`src/rtl/ttt_pkg.sv`:
```
`default_nettype none
// ============================================================================
// ttt_pkg : shared programming opcodes and sweep FSM state encoding
// Rev 1.0
// ============================================================================
package ttt_pkg;

    // Opcodes 001..011 belong to the processor core; the router only decodes 1xx.
    localparam logic [2:0] c_HDR_CORE_0 = 3'b001;
    localparam logic [2:0] c_HDR_CORE_1 = 3'b010;
    localparam logic [2:0] c_HDR_CORE_2 = 3'b011;
    localparam logic [2:0] c_HDR_TGT    = 3'b100;
    localparam logic [2:0] c_HDR_GW     = 3'b101;
    localparam logic [2:0] c_HDR_BW     = 3'b110;

    typedef enum logic [0:0] {
        IDLE  = 1'b0,
        SWEEP = 1'b1
    } state_e;

endpackage
`default_nettype wire

```
`src/rtl/tt_um_jleugeri_ttt_token_router_if.sv`:
```
`default_nettype none
// ============================================================================
// tt_um_jleugeri_ttt_token_router_if : trigger, programming, injection, core I/O
// Rev 1.0
// ============================================================================
interface tt_um_jleugeri_ttt_token_router_if #(
    parameter int NUM_PROCESSORS  = 10,
    parameter int NEW_TOKENS_BITS = 4,
    parameter int PROG_WIDTH      = 8
);
    localparam int IDW = $clog2(NUM_PROCESSORS + 1);

    logic                              clock_slow;
    logic                              hold;
    logic [2:0]                        prog_header;
    logic [IDW-1:0]                    prog_id;
    logic [PROG_WIDTH-1:0]             prog_data;
    logic                              ext_valid;
    logic [IDW-1:0]                    ext_id;
    logic signed [NEW_TOKENS_BITS-1:0] ext_good;
    logic signed [NEW_TOKENS_BITS-1:0] ext_bad;
    logic                              token_start;
    logic                              token_stop;
    logic [IDW-1:0]                    neuron_id;
    logic signed [NEW_TOKENS_BITS-1:0] new_good_tokens;
    logic signed [NEW_TOKENS_BITS-1:0] new_bad_tokens;

    modport master (
        output clock_slow, hold, prog_header, prog_id, prog_data,
               ext_valid, ext_id, ext_good, ext_bad, token_start, token_stop,
        input  neuron_id, new_good_tokens, new_bad_tokens
    );

    modport slave (
        input  clock_slow, hold, prog_header, prog_id, prog_data,
               ext_valid, ext_id, ext_good, ext_bad, token_start, token_stop,
        output neuron_id, new_good_tokens, new_bad_tokens
    );

endinterface
`default_nettype wire

```
`src/rtl/tt_um_jleugeri_ttt_sat_accum.sv`:
```
`default_nettype none
// ============================================================================
// tt_um_jleugeri_ttt_sat_accum : pending + (+/-weight) + injection, saturated once
// Rev 1.0
// ============================================================================
module tt_um_jleugeri_ttt_sat_accum #(
    parameter int N = 4
) (
    input  logic signed [N-1:0] cur_i,
    input  logic                clear_i,
    input  logic signed [N-1:0] weight_i,
    input  logic                add_i,
    input  logic                sub_i,
    input  logic signed [N-1:0] inj_i,
    input  logic                inj_en_i,
    output logic signed [N-1:0] sum_o
);
    // Two guard bits hold the worst case (3 * -2^(N-1)) without wrapping.
    localparam int W = N + 2;
    localparam logic signed [W-1:0] c_MAX = {{(W-N+1){1'b0}}, {(N-1){1'b1}}};
    localparam logic signed [W-1:0] c_MIN = {{(W-N+1){1'b1}}, {(N-1){1'b0}}};

    logic signed [W-1:0] w_cur;
    logic signed [W-1:0] w_rt;
    logic signed [W-1:0] w_inj;
    logic signed [W-1:0] w_sum;

    always_comb begin
        w_cur = clear_i ? '0 : {{2{cur_i[N-1]}}, cur_i};
        w_rt  = '0;
        if (add_i && !sub_i) begin
            w_rt = {{2{weight_i[N-1]}}, weight_i};
        end else if (sub_i && !add_i) begin
            w_rt = -{{2{weight_i[N-1]}}, weight_i};
        end
        w_inj = inj_en_i ? {{2{inj_i[N-1]}}, inj_i} : '0;
        w_sum = w_cur + w_rt + w_inj;
        if (w_sum > c_MAX) begin
            sum_o = c_MAX[N-1:0];
        end else if (w_sum < c_MIN) begin
            sum_o = c_MIN[N-1:0];
        end else begin
            sum_o = w_sum[N-1:0];
        end
    end

endmodule
`default_nettype wire

```
`src/rtl/tt_um_jleugeri_ttt_token_router.sv`:
```
`default_nettype none
// ============================================================================
// tt_um_jleugeri_ttt_token_router : neuron sweep sequencer and weighted token router
// Rev 1.0
// ============================================================================
module tt_um_jleugeri_ttt_token_router #(
    parameter int NUM_PROCESSORS  = 10,
    parameter int NEW_TOKENS_BITS = 4,
    parameter int PROG_WIDTH      = 8
) (
    input  logic                             clock_fast,
    input  logic                             reset,
    tt_um_jleugeri_ttt_token_router_if.slave bus
);
    import ttt_pkg::*;

    localparam int IDW = $clog2(NUM_PROCESSORS + 1);
    localparam int N   = NEW_TOKENS_BITS;
    localparam logic [IDW-1:0] c_SENTINEL = IDW'(NUM_PROCESSORS);
    localparam logic [IDW-1:0] c_LAST_ID  = IDW'(NUM_PROCESSORS - 1);

    state_e              state_q, state_d;
    logic [IDW-1:0]      cnt_q, cnt_d;
    logic                slow_q;
    logic                start_req_q, start_req_d;
    logic [IDW-1:0]      d1_q, d2_q;
    logic [IDW-1:0]      tgt_q    [NUM_PROCESSORS];
    logic signed [N-1:0] gw_q     [NUM_PROCESSORS];
    logic signed [N-1:0] bw_q     [NUM_PROCESSORS];
    logic signed [N-1:0] pend_g_q [NUM_PROCESSORS];
    logic signed [N-1:0] pend_b_q [NUM_PROCESSORS];
    logic signed [N-1:0] pend_g_d [NUM_PROCESSORS];
    logic signed [N-1:0] pend_b_d [NUM_PROCESSORS];

    logic                w_slow_edge;
    logic                w_start;
    logic                w_sweeping;
    logic                w_ev_ok;
    logic [IDW-1:0]      w_src;
    logic [IDW-1:0]      w_tgt;
    logic signed [N-1:0] w_gw;
    logic signed [N-1:0] w_bw;
    logic                w_unused_prog;

    assign w_slow_edge = bus.clock_slow && !slow_q;
    assign w_start     = start_req_q || w_slow_edge;
    assign w_sweeping  = (state_q == SWEEP);

    assign bus.neuron_id       = w_sweeping ? cnt_q : c_SENTINEL;
    assign bus.new_good_tokens = w_sweeping ? pend_g_q[cnt_q] : '0;
    assign bus.new_bad_tokens  = w_sweeping ? pend_b_q[cnt_q] : '0;

    always_comb begin
        state_d     = state_q;
        cnt_d       = cnt_q;
        start_req_d = w_start;
        case (state_q)
            IDLE: begin
                if (w_start && !bus.hold) begin
                    state_d     = SWEEP;
                    cnt_d       = '0;
                    start_req_d = 1'b0;
                end
            end
            SWEEP: begin
                cnt_d = cnt_q + IDW'(1);
                if (cnt_q == c_LAST_ID) begin
                    state_d = IDLE;
                end
            end
            default: state_d = IDLE;
        endcase
    end

    // The core's event outputs refer to the id issued two cycles earlier.
    assign w_ev_ok = (d2_q < c_SENTINEL);
    assign w_src   = w_ev_ok ? d2_q : '0;
    assign w_tgt   = tgt_q[w_src];
    assign w_gw    = gw_q[w_src];
    assign w_bw    = bw_q[w_src];

    generate
        for (genvar t = 0; t < NUM_PROCESSORS; t++) begin : g_tgt
            logic w_hit;
            logic w_inj;
            logic w_clr;

            // Targets >= NUM_PROCESSORS never match, so such events are dropped.
            assign w_hit = w_ev_ok && (w_tgt == IDW'(t));
            assign w_inj = bus.ext_valid && (bus.ext_id == IDW'(t));
            assign w_clr = w_sweeping && (cnt_q == IDW'(t));

            tt_um_jleugeri_ttt_sat_accum #(.N(N)) u_good (
                .cur_i    (pend_g_q[t]),
                .clear_i  (w_clr),
                .weight_i (w_gw),
                .add_i    (w_hit && bus.token_start),
                .sub_i    (w_hit && bus.token_stop),
                .inj_i    (bus.ext_good),
                .inj_en_i (w_inj),
                .sum_o    (pend_g_d[t])
            );

            tt_um_jleugeri_ttt_sat_accum #(.N(N)) u_bad (
                .cur_i    (pend_b_q[t]),
                .clear_i  (w_clr),
                .weight_i (w_bw),
                .add_i    (w_hit && bus.token_start),
                .sub_i    (w_hit && bus.token_stop),
                .inj_i    (bus.ext_bad),
                .inj_en_i (w_inj),
                .sum_o    (pend_b_d[t])
            );
        end
    endgenerate

    always_ff @(posedge clock_fast) begin
        if (reset) begin
            state_q     <= IDLE;
            cnt_q       <= '0;
            slow_q      <= 1'b0;
            start_req_q <= 1'b0;
            d1_q        <= c_SENTINEL;
            d2_q        <= c_SENTINEL;
            for (int i = 0; i < NUM_PROCESSORS; i++) begin
                pend_g_q[i] <= '0;
                pend_b_q[i] <= '0;
            end
        end else begin
            state_q     <= state_d;
            cnt_q       <= cnt_d;
            slow_q      <= bus.clock_slow;
            start_req_q <= start_req_d;
            d1_q        <= bus.neuron_id;
            d2_q        <= d1_q;
            for (int i = 0; i < NUM_PROCESSORS; i++) begin
                pend_g_q[i] <= pend_g_d[i];
                pend_b_q[i] <= pend_b_d[i];
            end
        end
    end

    // Routing tables are written only while reset is held and survive reset.
    always_ff @(posedge clock_fast) begin
        if (reset && (bus.prog_id < c_SENTINEL)) begin
            case (bus.prog_header)
                c_HDR_TGT: tgt_q[bus.prog_id] <= bus.prog_data[IDW-1:0];
                c_HDR_GW:  gw_q[bus.prog_id]  <= bus.prog_data[N-1:0];
                c_HDR_BW:  bw_q[bus.prog_id]  <= bus.prog_data[N-1:0];
                default: ;
            endcase
        end
    end

    assign w_unused_prog = ^bus.prog_data[PROG_WIDTH-1:IDW];

endmodule
`default_nettype wire

```
`src/flat_wrapper.sv`:
```
// flat-port wrapper written by rule: the top's interface ports become plain ports
module tt_um_jleugeri_ttt_token_router_flat import ttt_pkg::*;
#(
    parameter int NUM_PROCESSORS  = 10,
    parameter int NEW_TOKENS_BITS = 4,
    parameter int PROG_WIDTH      = 8
)
  (clock_fast, reset, bus_clock_slow, bus_hold, bus_prog_header, bus_prog_id, bus_prog_data, bus_ext_valid, bus_ext_id, bus_ext_good, bus_ext_bad, bus_token_start, bus_token_stop, bus_neuron_id, bus_new_good_tokens, bus_new_bad_tokens);
  tt_um_jleugeri_ttt_token_router_if #(.NUM_PROCESSORS(NUM_PROCESSORS), .NEW_TOKENS_BITS(NEW_TOKENS_BITS), .PROG_WIDTH(PROG_WIDTH)) bus_i ();
  input  logic clock_fast;
  input  logic reset;
  input wire logic [$bits(bus_i.clock_slow)-1:0] bus_clock_slow;
  input wire logic [$bits(bus_i.hold)-1:0] bus_hold;
  input wire logic [$bits(bus_i.prog_header)-1:0] bus_prog_header;
  input wire logic [$bits(bus_i.prog_id)-1:0] bus_prog_id;
  input wire logic [$bits(bus_i.prog_data)-1:0] bus_prog_data;
  input wire logic [$bits(bus_i.ext_valid)-1:0] bus_ext_valid;
  input wire logic [$bits(bus_i.ext_id)-1:0] bus_ext_id;
  input wire logic [$bits(bus_i.ext_good)-1:0] bus_ext_good;
  input wire logic [$bits(bus_i.ext_bad)-1:0] bus_ext_bad;
  input wire logic [$bits(bus_i.token_start)-1:0] bus_token_start;
  input wire logic [$bits(bus_i.token_stop)-1:0] bus_token_stop;
  output wire logic [$bits(bus_i.neuron_id)-1:0] bus_neuron_id;
  output wire logic [$bits(bus_i.new_good_tokens)-1:0] bus_new_good_tokens;
  output wire logic [$bits(bus_i.new_bad_tokens)-1:0] bus_new_bad_tokens;
  assign bus_i.clock_slow = bus_clock_slow;
  assign bus_i.hold = bus_hold;
  assign bus_i.prog_header = bus_prog_header;
  assign bus_i.prog_id = bus_prog_id;
  assign bus_i.prog_data = bus_prog_data;
  assign bus_i.ext_valid = bus_ext_valid;
  assign bus_i.ext_id = bus_ext_id;
  assign bus_i.ext_good = bus_ext_good;
  assign bus_i.ext_bad = bus_ext_bad;
  assign bus_i.token_start = bus_token_start;
  assign bus_i.token_stop = bus_token_stop;
  assign bus_neuron_id = bus_i.neuron_id;
  assign bus_new_good_tokens = bus_i.new_good_tokens;
  assign bus_new_bad_tokens = bus_i.new_bad_tokens;
  tt_um_jleugeri_ttt_token_router #(.NUM_PROCESSORS(NUM_PROCESSORS), .NEW_TOKENS_BITS(NEW_TOKENS_BITS), .PROG_WIDTH(PROG_WIDTH)) u_core (.clock_fast(clock_fast), .reset(reset), .bus(bus_i));
endmodule
```
`config.mk`:
```
export PLATFORM = ihp-sg13g2
export DESIGN_NAME = tt_um_jleugeri_ttt_token_router_flat
export DESIGN_NICKNAME = d
export VERILOG_FILES = /design/src/rtl/ttt_pkg.sv /design/src/rtl/tt_um_jleugeri_ttt_token_router_if.sv /design/src/rtl/tt_um_jleugeri_ttt_sat_accum.sv /design/src/rtl/tt_um_jleugeri_ttt_token_router.sv /design/src/flat_wrapper.sv
export SDC_FILE = /design/constraint.sdc
export NUM_CORES = 1
export LEC_CHECK = 0
export BUFFER_PORTS_ARGS = -buffer_cell sg13g2_buf_4
export CAP_MARGIN = 20
export CORE_MARGIN = 22
export CORE_UTILIZATION = 61
export CTS_CLUSTER_DIAMETER = 200
export CTS_CLUSTER_SIZE = 6
export DETAILED_ROUTE_END_ITERATION = 10
export PLACE_DENSITY = 0.79
export SYNTH_ARGS = -nofsm -noshare
export SYNTH_HDL_FRONTEND = slang
export SYNTH_SLANG_ARGS = --single-unit
```
`constraint.sdc`:
```
create_clock -name clock_fast -period 8 [get_ports clock_fast]
set_clock_uncertainty 0.2 [all_clocks]
set_input_delay 0.8 -clock clock_fast [delete_from_list [all_inputs] [get_ports clock_fast]]
set_output_delay 0.8 -clock clock_fast [all_outputs]
set_load 0.02 [all_outputs]
```
Word-level counts from Yosys, hierarchy flattened:

Memories as Yosys holds them, arrays and structs flattened. A register that Yosys moved wholly into a read port is not among the register bits.
Cells that the tools add are included.
W data, S select, Z words.

* memories: 5
* flip-flop bits (word level): 15
* word-level logic and storage cells: 414
* RAM bits: 200

* multiplexer cells: 167
* bitwise logic cells: 21
* order comparisons: 42
* eq/ne operators: 31
* $add $sub $neg: 43
* reduce and logical (&&, ||, !) cells: 99

Memories
* u_core.bw_q: depth 10, bits a word 4, rd ports 1, clocked after Yosys merged registers in 0, wr ports 1, line tt_um_jleugeri_ttt_token_router.sv:29 `logic signed [N-1:0] bw_q [NUM_PROCESSORS];`
* u_core.gw_q: depth 10, bits a word 4, rd ports 1, clocked after Yosys merged registers in 0, wr ports 1, line tt_um_jleugeri_ttt_token_router.sv:28 `logic signed [N-1:0] gw_q [NUM_PROCESSORS];`
* u_core.pend_b_q: depth 10, bits a word 4, rd ports 11, clocked after Yosys merged registers in 1, wr ports 10, line tt_um_jleugeri_ttt_token_router.sv:31 `logic signed [N-1:0] pend_b_q [NUM_PROCESSORS];`
* u_core.pend_g_q: depth 10, bits a word 4, rd ports 11, clocked after Yosys merged registers in 1, wr ports 10, line tt_um_jleugeri_ttt_token_router.sv:30 `logic signed [N-1:0] pend_g_q [NUM_PROCESSORS];`
* u_core.tgt_q: depth 10, bits a word 4, rd ports 1, clocked after Yosys merged registers in 0, wr ports 1, line tt_um_jleugeri_ttt_token_router.sv:27 `logic [IDW-1:0] tgt_q [NUM_PROCESSORS];`

Operator list (number)
* $mux W6: 80
* $mux W4: 69
* $add A6 B6 Y6: 40
* $gt A6 B4 Y1 const B: 20
* $lt A6 B4 Y1 const B: 20
* $logic_and A1 B1 Y1: 73
* $eq A4 B3 Y1 const B: 12
* $eq A4 B2 Y1 const B: 6
* $eq A4 B4 Y1 const B: 6
* $logic_not A1 Y1: 22
* $or A1 B1 Y1: 20
* $mux W1: 16
* $eq A4 B1 Y1 const B: 3
* $logic_not A4 Y1: 3
* $neg A6 Y6: 2
* $eq A3 B3 Y1 const B: 3
* $lt A4 B4 Y1 const B: 2
* $pmux W4 S2: 1
* $add A4 B1 Y4 const B: 1
* $ne A2 B1 Y1 const B: 1
* $pmux W1 S2: 1
* $logic_or A1 B1 Y1: 1
* $not A1 Y1: 1

Longest topological paths before layout:

Gate-level depths: netlist (run 1).
An unclocked memory read counts as a cell.

* depth after elaboration: 16
* mapped depth: 24
* mapped depth without buffers: 15

Modules after synthesis:

A second synthesis (run 1) with hierarchy kept.

* cell total of the unflattened synthesis: 2696
* area, all modules: 37244.7 um2

By module, submodules not included
* tt_um_jleugeri_ttt_token_router: seq. area each 10728.5 um2, area an instance 19135.6 um2, instances 1, cells an instance 906
* tt_um_jleugeri_ttt_sat_accum (u_core.g_tgt[0].u_bad ...): seq. area each 0.0 um2, area an instance 890.8 um2, instances 19, cells an instance 88
* tt_um_jleugeri_ttt_sat_accum (u_core.g_tgt[9].u_good): seq. area each 0.0 um2, area an instance 1184.7 um2, instances 1, cells an instance 118

Worst setup path after synthesis (run 1):

OpenSTA, ideal clock, no wires.

* path kind: input to register
* from: input bus_ext_id[2]
* to: memory u_core.pend_b_q[0][0]
* buffers on the path: 3
* slack: 5005 ps
* cell stages on the path: 17
* arrival time: 2677 ps
* library setup time: 118 ps
* data required time: 7682 ps
* cell sequence: or2_1 > buf_1 > nor3_1 > buf_2 > nand2_1 > nand2_1 > nand3_1 > a221oi_1 > and3_1 > buf_1 > mux2_2 > nor3_1 > a22oi_1 > nand4_1 > o21ai_1 > a221oi_1 > a21o_1

RTL lines
* start, declared: line flat_wrapper.sv:18 `input wire logic [$bits(bus_i.ext_id)-1:0] bus_ext_id;`
* end, declared: line tt_um_jleugeri_ttt_token_router.sv:31

==> results of run 1 <==
worst max-delay path, stage by stage (launching register included):
cell,delay [ns]
dfrbpq_1,0.26
buf_1,0.17
buf_1,0.16
buf_1,0.19
buf_1,0.17
buf_1,0.21
buf_1,0.22
mux2_1,0.21
nor3_1,0.25
nor3_2,0.13
a22oi_1,0.30
buf_1,0.23
nand4_1,0.39
nor2_1,0.41
a221oi_1,0.19
a22oi_1,0.17
o21ai_1,0.22
o21ai_1,0.14
a221oi_1,0.11
a21o_1,0.13
o21ai_1,0.16
o21ai_1,0.07
layer usage:
metal	vias to the layer above	share of wire [%]
Metal4	23	10
Metal3	1182	42
Metal2	9132	48
Metal5	-	0.17
Metal1	9629	-
cell families (layout without fill, tap and decap cells):
group,count (synthesis),after routing
buffers and inverters,377,286
XOR/XNOR,185,185
AO/OA/AOI/OAI,638,638
multiplexers,197,197
other,1,219
flip-flops,219,219
AND/OR/NAND/NOR,1146,1146
stage by stage:
| stage | power (mW) | setup slack, ns | hold slack (ns) | utilization [%] |
|---|---|---|---|---|
| floorplan | 1.818 | 5.005 | 0.04636 | - |
| global placement | 1.875 | 3.500 | 0.09343 | 62.49 |
| detailed placement | 1.886 | 3.367 | 0.08220 | 62.49 |
| CTS | 3.082 | 3.339 | 0.09503 | 65.94 |
| global route | 3.164 | 2.846 | 0.1015 | 65.94 |
| finish | 3.093 | 3.183 | 0.08449 | 65.94 |
cell usage after synthesis (all sizes together), types with 19 or more instances:
master / number
o21ai: 253
nand2: 345
inv: 50
a21o: 64
nor4: 19
xnor2: 149
nor3: 92
dfrbpq: 219
nor2: 263
nor2b: 58
nand3: 87
mux2: 179
and2: 98
nand4: 31
xor2: 36
nand2b: 75
buf: 327
or2: 34
a22oi: 72
a21oi: 192
a221oi: 57
power breakdown:
group          switching, mW  internal, mW  total [mW]
combinational          0.198         0.116       0.314
clock                  0.391         0.814        1.21
sequential            0.0213          1.55        1.57
layout by cell type (no fill, tap or decap), types with 36 or more instances in the layout:
master / netlist / layout
nand2b_1: 74 / 74
nor3_1: 85 / 85
tiehi: 1 / 219
a221oi_1: 57 / 57
buf_16: 4 / 40
mux2_1: 178 / 178
xor2_1: 36 / 36
dfrbpq_1: 219 / 219
inv_1: 48 / 48
and2_1: 98 / 98
o21ai_1: 253 / 253
nand3_1: 87 / 87
buf_4: 25 / 41
nand2_1: 341 / 341
a21o_1: 63 / 63
a21oi_1: 187 / 187
buf_1: 228 / 145
xnor2_1: 149 / 149
nor2b_1: 56 / 56
a22oi_1: 72 / 72
nor2_1: 257 / 257
worst min-delay path by stage:
stage,to,from,cells after the start
after detailed placement,u_core.d2_q[0],u_core.d1_q[0],1
after global placement,u_core.d2_q[0],u_core.d1_q[0],1
after CTS,u_core.d2_q[0],u_core.d1_q[0],1
after floorplan,u_core.d2_q[0],u_core.d1_q[0],1
after global routing,u_core.d2_q[0],u_core.d1_q[0],1
final,u_core.d2_q[0],u_core.d1_q[0],1
registers in the layout, summed over array words and instances (netlist names), named ones only:
name / flops
u_core.gw_q: 40
u_core.tgt_q: 40
u_core.cnt_q: 4
u_core.slow_q: 1
u_core.d1_q: 4
u_core.d2_q: 4
u_core.state_q: 1
u_core.pend_b_q: 40
u_core.bw_q: 40
u_core.start_req_q: 1
u_core.pend_g_q: 40
final cells by class:
type / count / area share (%)
Tie cell: 219 / 4.062
Inverter: 50 / 0.7048
Sequential cell: 219 / 27.42
Multi-Input combinational cell: 2166 / 58.37
Timing Repair Buffer: 186 / 4.210
Clock buffer: 50 / 5.240
==> flow_metrics.py, run 1 <==
metrics = {
    "yosys": {
        "synth_top_area_cell": "dfrbpq_1",
        "syn_area_um2": 36840,
        "synth_compound_area_share_pct": 17.61,
        "synthMuxAreaShare_pct": 10.68,
        "synth_xor_area_share_pct": 7.289,
        "netlist.area_leader.share_pct": 29.12,
        "postSynthAreaPerCell_um2": 13.33,
        "synthSimpleGateAreaFrac_pct": 26.40,
        "ys_seq_elements": 219,
        "ys_types": 43,
        "synth_flop_cell": "dfrbpq_1",
        "synth_comb_area_leader": "simple AND/OR/NAND/NOR gates",
        "syn-instance-count": 2763,
        "ys_top_cells_by_area": "dfrbpq_1 29%, mux2_1 8.8%, nand2_1 6.7%",
        "yosysSeqAreaShare_pct": 29.12,
        "yosys_warnings": 13,
    },
    "pwr": {
        "ir_drop_uv": 2779,
        "p_per_area_nw_per_um2": 79.03,
        "power.leakage_nw": 1467,
    },
    "final_layout": {
        "diodes": 0,
        "drive_gt1_share_pct": 4.360,
        "fillers": 2987,
        "finalNonFillerCells": 2890,
        "multi_input_area_um2": 22840,
        "syn2layout_area_growth_pct": 6.205,
        "register_area_um2": 10730,
        "design_area_um2": 39130,
        "nNetsFinal": 2922,
    },
    "timing": {
        "relSlewSlack_pct": 71.60,
        "rsz0062_at_grt": "false",
        "drv_fanout": 0,
        "max_freq_mhz": 207.6,
        "hold_viol": 0,
        "tightest_slew_ns": 0.7120,
        "fin_crit_ns": 4.817,
        "min_period_over_period_pct": 60.21,
        "fin_tns_setup_ns": 0,
        "final-max-slew-violation-count": 0,
        "final-setup-viol-count": 0,
    },
    "clock_tree": {
        "cts_buffers": 46,
        "clkTransAtPathRegs_ns": 0.02,
        "cts_tree": "done",
        "postCtsSetupRepairBufs": 0,
        "cts-root-buf": "buf_8",
        "clock_latency_ns": 0.32,
        "cts.sinks": 219,
        "cts-hold-fix-buffers": 0,
        "clockBufferDepth": 3,
        "cts-resized-gates": 0,
        "htreeDepth": 3,
    },
    "drt": {
        "drt-wirelength-per-cell_um": 28.82,
        "wirelength_um": 83300,
        "ant_nets": 0,
        "vias": 19966,
        "drtPass1Iterations": 5,
        "dr_wl_metal4_um": 8378,
        "metal2_length_um": 40030,
        "drtIter0Drc": 1469,
        "drc": 0,
        "viasPerCell": 6.909,
        "dr_wl_metal3_um": 34750,
    },
    "worst_hold_path": {
        "hp-class": "reg2reg",
    },
    "place": {
        "placed_cell_area_um2": 37080,
        "port_buffers": 41,
        "place_congestion": 0.5253,
        "dp.cells": 2840,
        "place_hpwl_um": 66640,
    },
    "outcome": {
        "status": "finished, final reports clean",
    },
    "grt": {
        "grt_max_degree": 9,
        "first_global_vias": 18740,
        "grtUsageTotal_pct": 12.69,
        "grtUsagemetal3_pct": 18.91,
        "globalRoutemetal4Util_pct": 1.540,
        "grt_overflow": 0,
        "antenna_found_initial": 0,
        "grt_pass1_wl_um": 127600,
        "use_metal2_pct": 31.85,
        "gr-max-usage-layer": "Metal2",
    },
    "critical_path": {
        "endpoint_kind": "register",
        "crit_path_start_kind": "register",
        "cp-startpoint": "u_core.d2_q[2]",
        "timing.rr.start": "u_core.d2_q[2]",
        "arrival_ns": 4.80,
        "endpoint": "u_core.pend_g_q[9][0]",
        "rrSetupSlack_ns": 3.18,
        "critPathRequiredTime_ns": 7.98,
        "rr_worst_depth": 21,
        "r2r_end": "u_core.pend_g_q[9][0]",
        "criticalPathCategory": "reg2reg",
        "cp_max_fo": 7,
    },
    "floorplan": {
        "start_util_pct": 62.09,
        "dieArea_um2": 83960,
        "num_io_pins": 46,
        "core_area_um2": 59340,
        "rows": 64,
        "die_height_um": 289.8,
        "chipWidth_um": 289.8,
        "tapCellCount": 0,
    },
    "job": {
        "cap_violations": 0,
    },
}
No activity file was read; power rests on OpenSTA's default activity.
==> run 2: changes to the inputs <==
--- a/config.mk
+++ b/config.mk
@@ -5,10 +5,11 @@
 export SDC_FILE = /design/constraint.sdc
 export NUM_CORES = 1
 export LEC_CHECK = 0
+export ABC_AREA = 1
 export BUFFER_PORTS_ARGS = -buffer_cell sg13g2_buf_4
 export CAP_MARGIN = 20
 export CORE_MARGIN = 22
-export CORE_UTILIZATION = 61
+export CORE_UTILIZATION = 58
 export CTS_CLUSTER_DIAMETER = 200
 export CTS_CLUSTER_SIZE = 6
 export DETAILED_ROUTE_END_ITERATION = 10
==> constraint.sdc (replaced) <==
create_clock -name clock_fast -period 4 [get_ports clock_fast]
set_clock_uncertainty 0.2 [all_clocks]
set_input_delay 0.4 -clock clock_fast [delete_from_list [all_inputs] [get_ports clock_fast]]
set_output_delay 0.4 -clock clock_fast [all_outputs]
set_load 0.02 [all_outputs]
==> run 2 against run 1 <==
Compared with the run above: utilization is 1.2 points lower; wire length down 0.86%; power grew 110%; non-clock buffer count is 5 lower; largest cell class unchanged; hold slack worse by 0.037 ns; highest routed layer unchanged; clock-buffer cell count unchanged; global-route usage is 0.28 points lower; critical path type unchanged.
==> flow_metrics.py, run 2 <==
metrics = {
    "drt": {
        "vias": 20753,
        "viasPerCell": 6.091,
        "drc": 0,
        "ant_nets": 0,
        "wirelength_um": 82580,
        "drt-wirelength-per-cell_um": 24.24,
        "drtIter0Drc": 1512,
        "drtPass1Iterations": 5,
    },
    "yosys": {
        "netlist.area_leader.share_pct": 29.97,
        "synthMuxAreaShare_pct": 0,
        "ys_seq_elements": 219,
        "ys_top_cells_by_area": "dfrbpq_1 30%, nand2_1 16%, o21ai_1 6.8%",
        "syn-instance-count": 3123,
        "yosysSeqAreaShare_pct": 29.97,
        "synth_compound_area_share_pct": 13.74,
        "postSynthAreaPerCell_um2": 11.46,
        "synth_top_area_cell": "dfrbpq_1",
        "synthSimpleGateAreaFrac_pct": 39.20,
        "ys_types": 36,
        "synth_flop_cell": "dfrbpq_1",
        "synth_comb_area_leader": "simple AND/OR/NAND/NOR gates",
        "synthTopCellsByCount": "806 x nand2_1, 320 x inv_1, 268 x o21ai_1",
        "yosysMostFrequentCell": "nand2_1",
        "syn_area_um2": 35790,
        "yosys_warnings": 13,
        "synth_xor_area_share_pct": 7.259,
    },
    "final_layout": {
        "multi_input_area_um2": 21550,
        "diodes": 0,
        "layout_common_cells": "806 x nand2_1, 320 x inv_1, 268 x o21ai_1",
        "register_area_um2": 10730,
        "finalNonFillerCells": 3407,
        "drive_gt1_share_pct": 8.659,
        "syn2layout_area_growth_pct": 10.27,
        "layout_commonest_cell": "nand2_1",
        "fillers": 3280,
        "nNetsFinal": 3439,
    },
    "clock_tree": {
        "clock_latency_ns": 0.32,
        "clockBufferDepth": 3,
        "cts_buffers": 46,
        "cts_tree": "done",
        "htreeDepth": 3,
        "cts-root-buf": "buf_8",
        "cts.sinks": 219,
        "cts-hold-fix-buffers": 0,
        "clkTransAtPathRegs_ns": 0.03,
    },
    "timing": {
        "final-max-slew-violation-count": 0,
        "relSlewSlack_pct": 79.81,
        "hold_viol": 0,
        "fin_tns_setup_ns": 0,
        "final-setup-viol-count": 0,
        "tightest_slew_ns": 0.5063,
        "worst_slack_ns": 0.3074,
        "max_freq_mhz": 270.8,
        "fin_crit_ns": 3.693,
        "drv_fanout": 0,
        "rsz0062_at_grt": "false",
        "min_period_over_period_pct": 92.32,
        "whs_ns": 0.04763,
    },
    "pwr": {
        "power_mw": 6.368,
        "p_per_area_nw_per_um2": 161.3,
        "ir_drop_uv": 4047,
        "power.leakage_nw": 1527,
    },
    "place": {
        "place_hpwl_um": 65430,
        "place_congestion": 0.5458,
        "port_buffers": 41,
        "pre_cts_slack_ns": 0.3280,
        "dp.cells": 3353,
    },
    "grt": {
        "grtUsageTotal_pct": 12.41,
        "grt_overflow": 0,
        "first_global_vias": 19084,
        "grt_pass1_wl_um": 125600,
        "antenna_found_initial": 0,
        "grt_max_degree": 9,
    },
    "floorplan": {
        "chipWidth_um": 292.4,
        "num_io_pins": 46,
        "rows": 65,
        "tapCellCount": 0,
        "start_util_pct": 58.70,
        "die_height_um": 292.4,
        "dieArea_um2": 85510,
        "core_area_um2": 60970,
    },
    "critical_path": {
        "endpoint_kind": "register",
        "critPathRequiredTime_ns": 4.00,
        "criticalPathCategory": "reg2reg",
        "arrival_ns": 3.70,
        "crit_path_start_kind": "register",
        "cp_max_fo": 8,
    },
    "job": {
        "cap_violations": 0,
    },
    "worst_hold_path": {
        "hp-class": "in2reg",
    },
    "outcome": {
        "status": "finished, final reports clean",
    },
}
## run 2: cell type report
cell class / count / share of cell area (%)
multi-input cells: 2405 / 54.60
flip-flops and latches: 219 / 27.18
clock buffers: 50 / 5.195
inverters: 333 / 4.753
repair buffers: 181 / 4.239
tie cells: 219 / 4.027
## run 2: final timing paths
check            startpoint  slack, ns  cells past startpoint                     to
max          u_core.d2_q[2]       0.31                     24  u_core.pend_b_q[7][3]
min          bus_clock_slow       0.05                      2          u_core.slow_q
max reg2reg  u_core.d2_q[2]       0.31                     24  u_core.pend_b_q[7][3]
min reg2reg  u_core.d1_q[0]       0.06                      1         u_core.d2_q[0]
## run 2: per-layer routing
layer	GRT usage, %	routed length (um)	vias up
Metal1	-	-	10390
Metal2	30.04	38750	9203
Metal3	19.39	35360	1125
Metal4	1.386	8055	35
Metal5	0.09663	416	-
## run 2: logic make-up (layout without fill, tap and decap cells)
family	after synthesis	count (layout)
other	1	219
XOR/XNOR	179	179
flip-flops	219	219
AND/OR/NAND/NOR	1693	1693
buffers and inverters	498	564
AO/OA/AOI/OAI	533	533
## run 2: critical path, cell delays in order (launching register included)
cell	delay, ns
dfrbpq_1	0.29
nand2_2	0.22
buf_1	0.18
buf_1	0.16
nor2_1	0.11
o21ai_1	0.10
o21ai_1	0.10
nor2_1	0.07
nor2b_1	0.19
inv_1	0.20
xnor2_1	0.16
buf_1	0.34
nand2_2	0.15
a21oi_1	0.13
a21oi_1	0.08
inv_1	0.07
nand3_1	0.09
nand2_1	0.07
nor2b_1	0.13
nor2b_2	0.05
inv_1	0.03
nand2_1	0.06
nand2_1	0.05
nand3_1	0.20
and3_1	0.14
## run 2: per-stage QoR
step	utilization, %	area (um^2)
after floorplan	-	37370
after global placement	61.29	37370
after detailed placement	61.29	37370
after CTS	64.65	39420
after global routing	64.73	39470
final	64.73	39470
## run 2: power by group
part	total [mW]	switching [mW]	internal, mW
Combinational	0.777	0.522	0.254
Clock	2.41	0.777	1.63
Sequential	3.19	0.0459	3.14
## run 2: what timing repair did
item,in CTS,in global routing
endpoints found under the setup margin,0,20
gates resized for setup,0,1
setup buffers,0,4
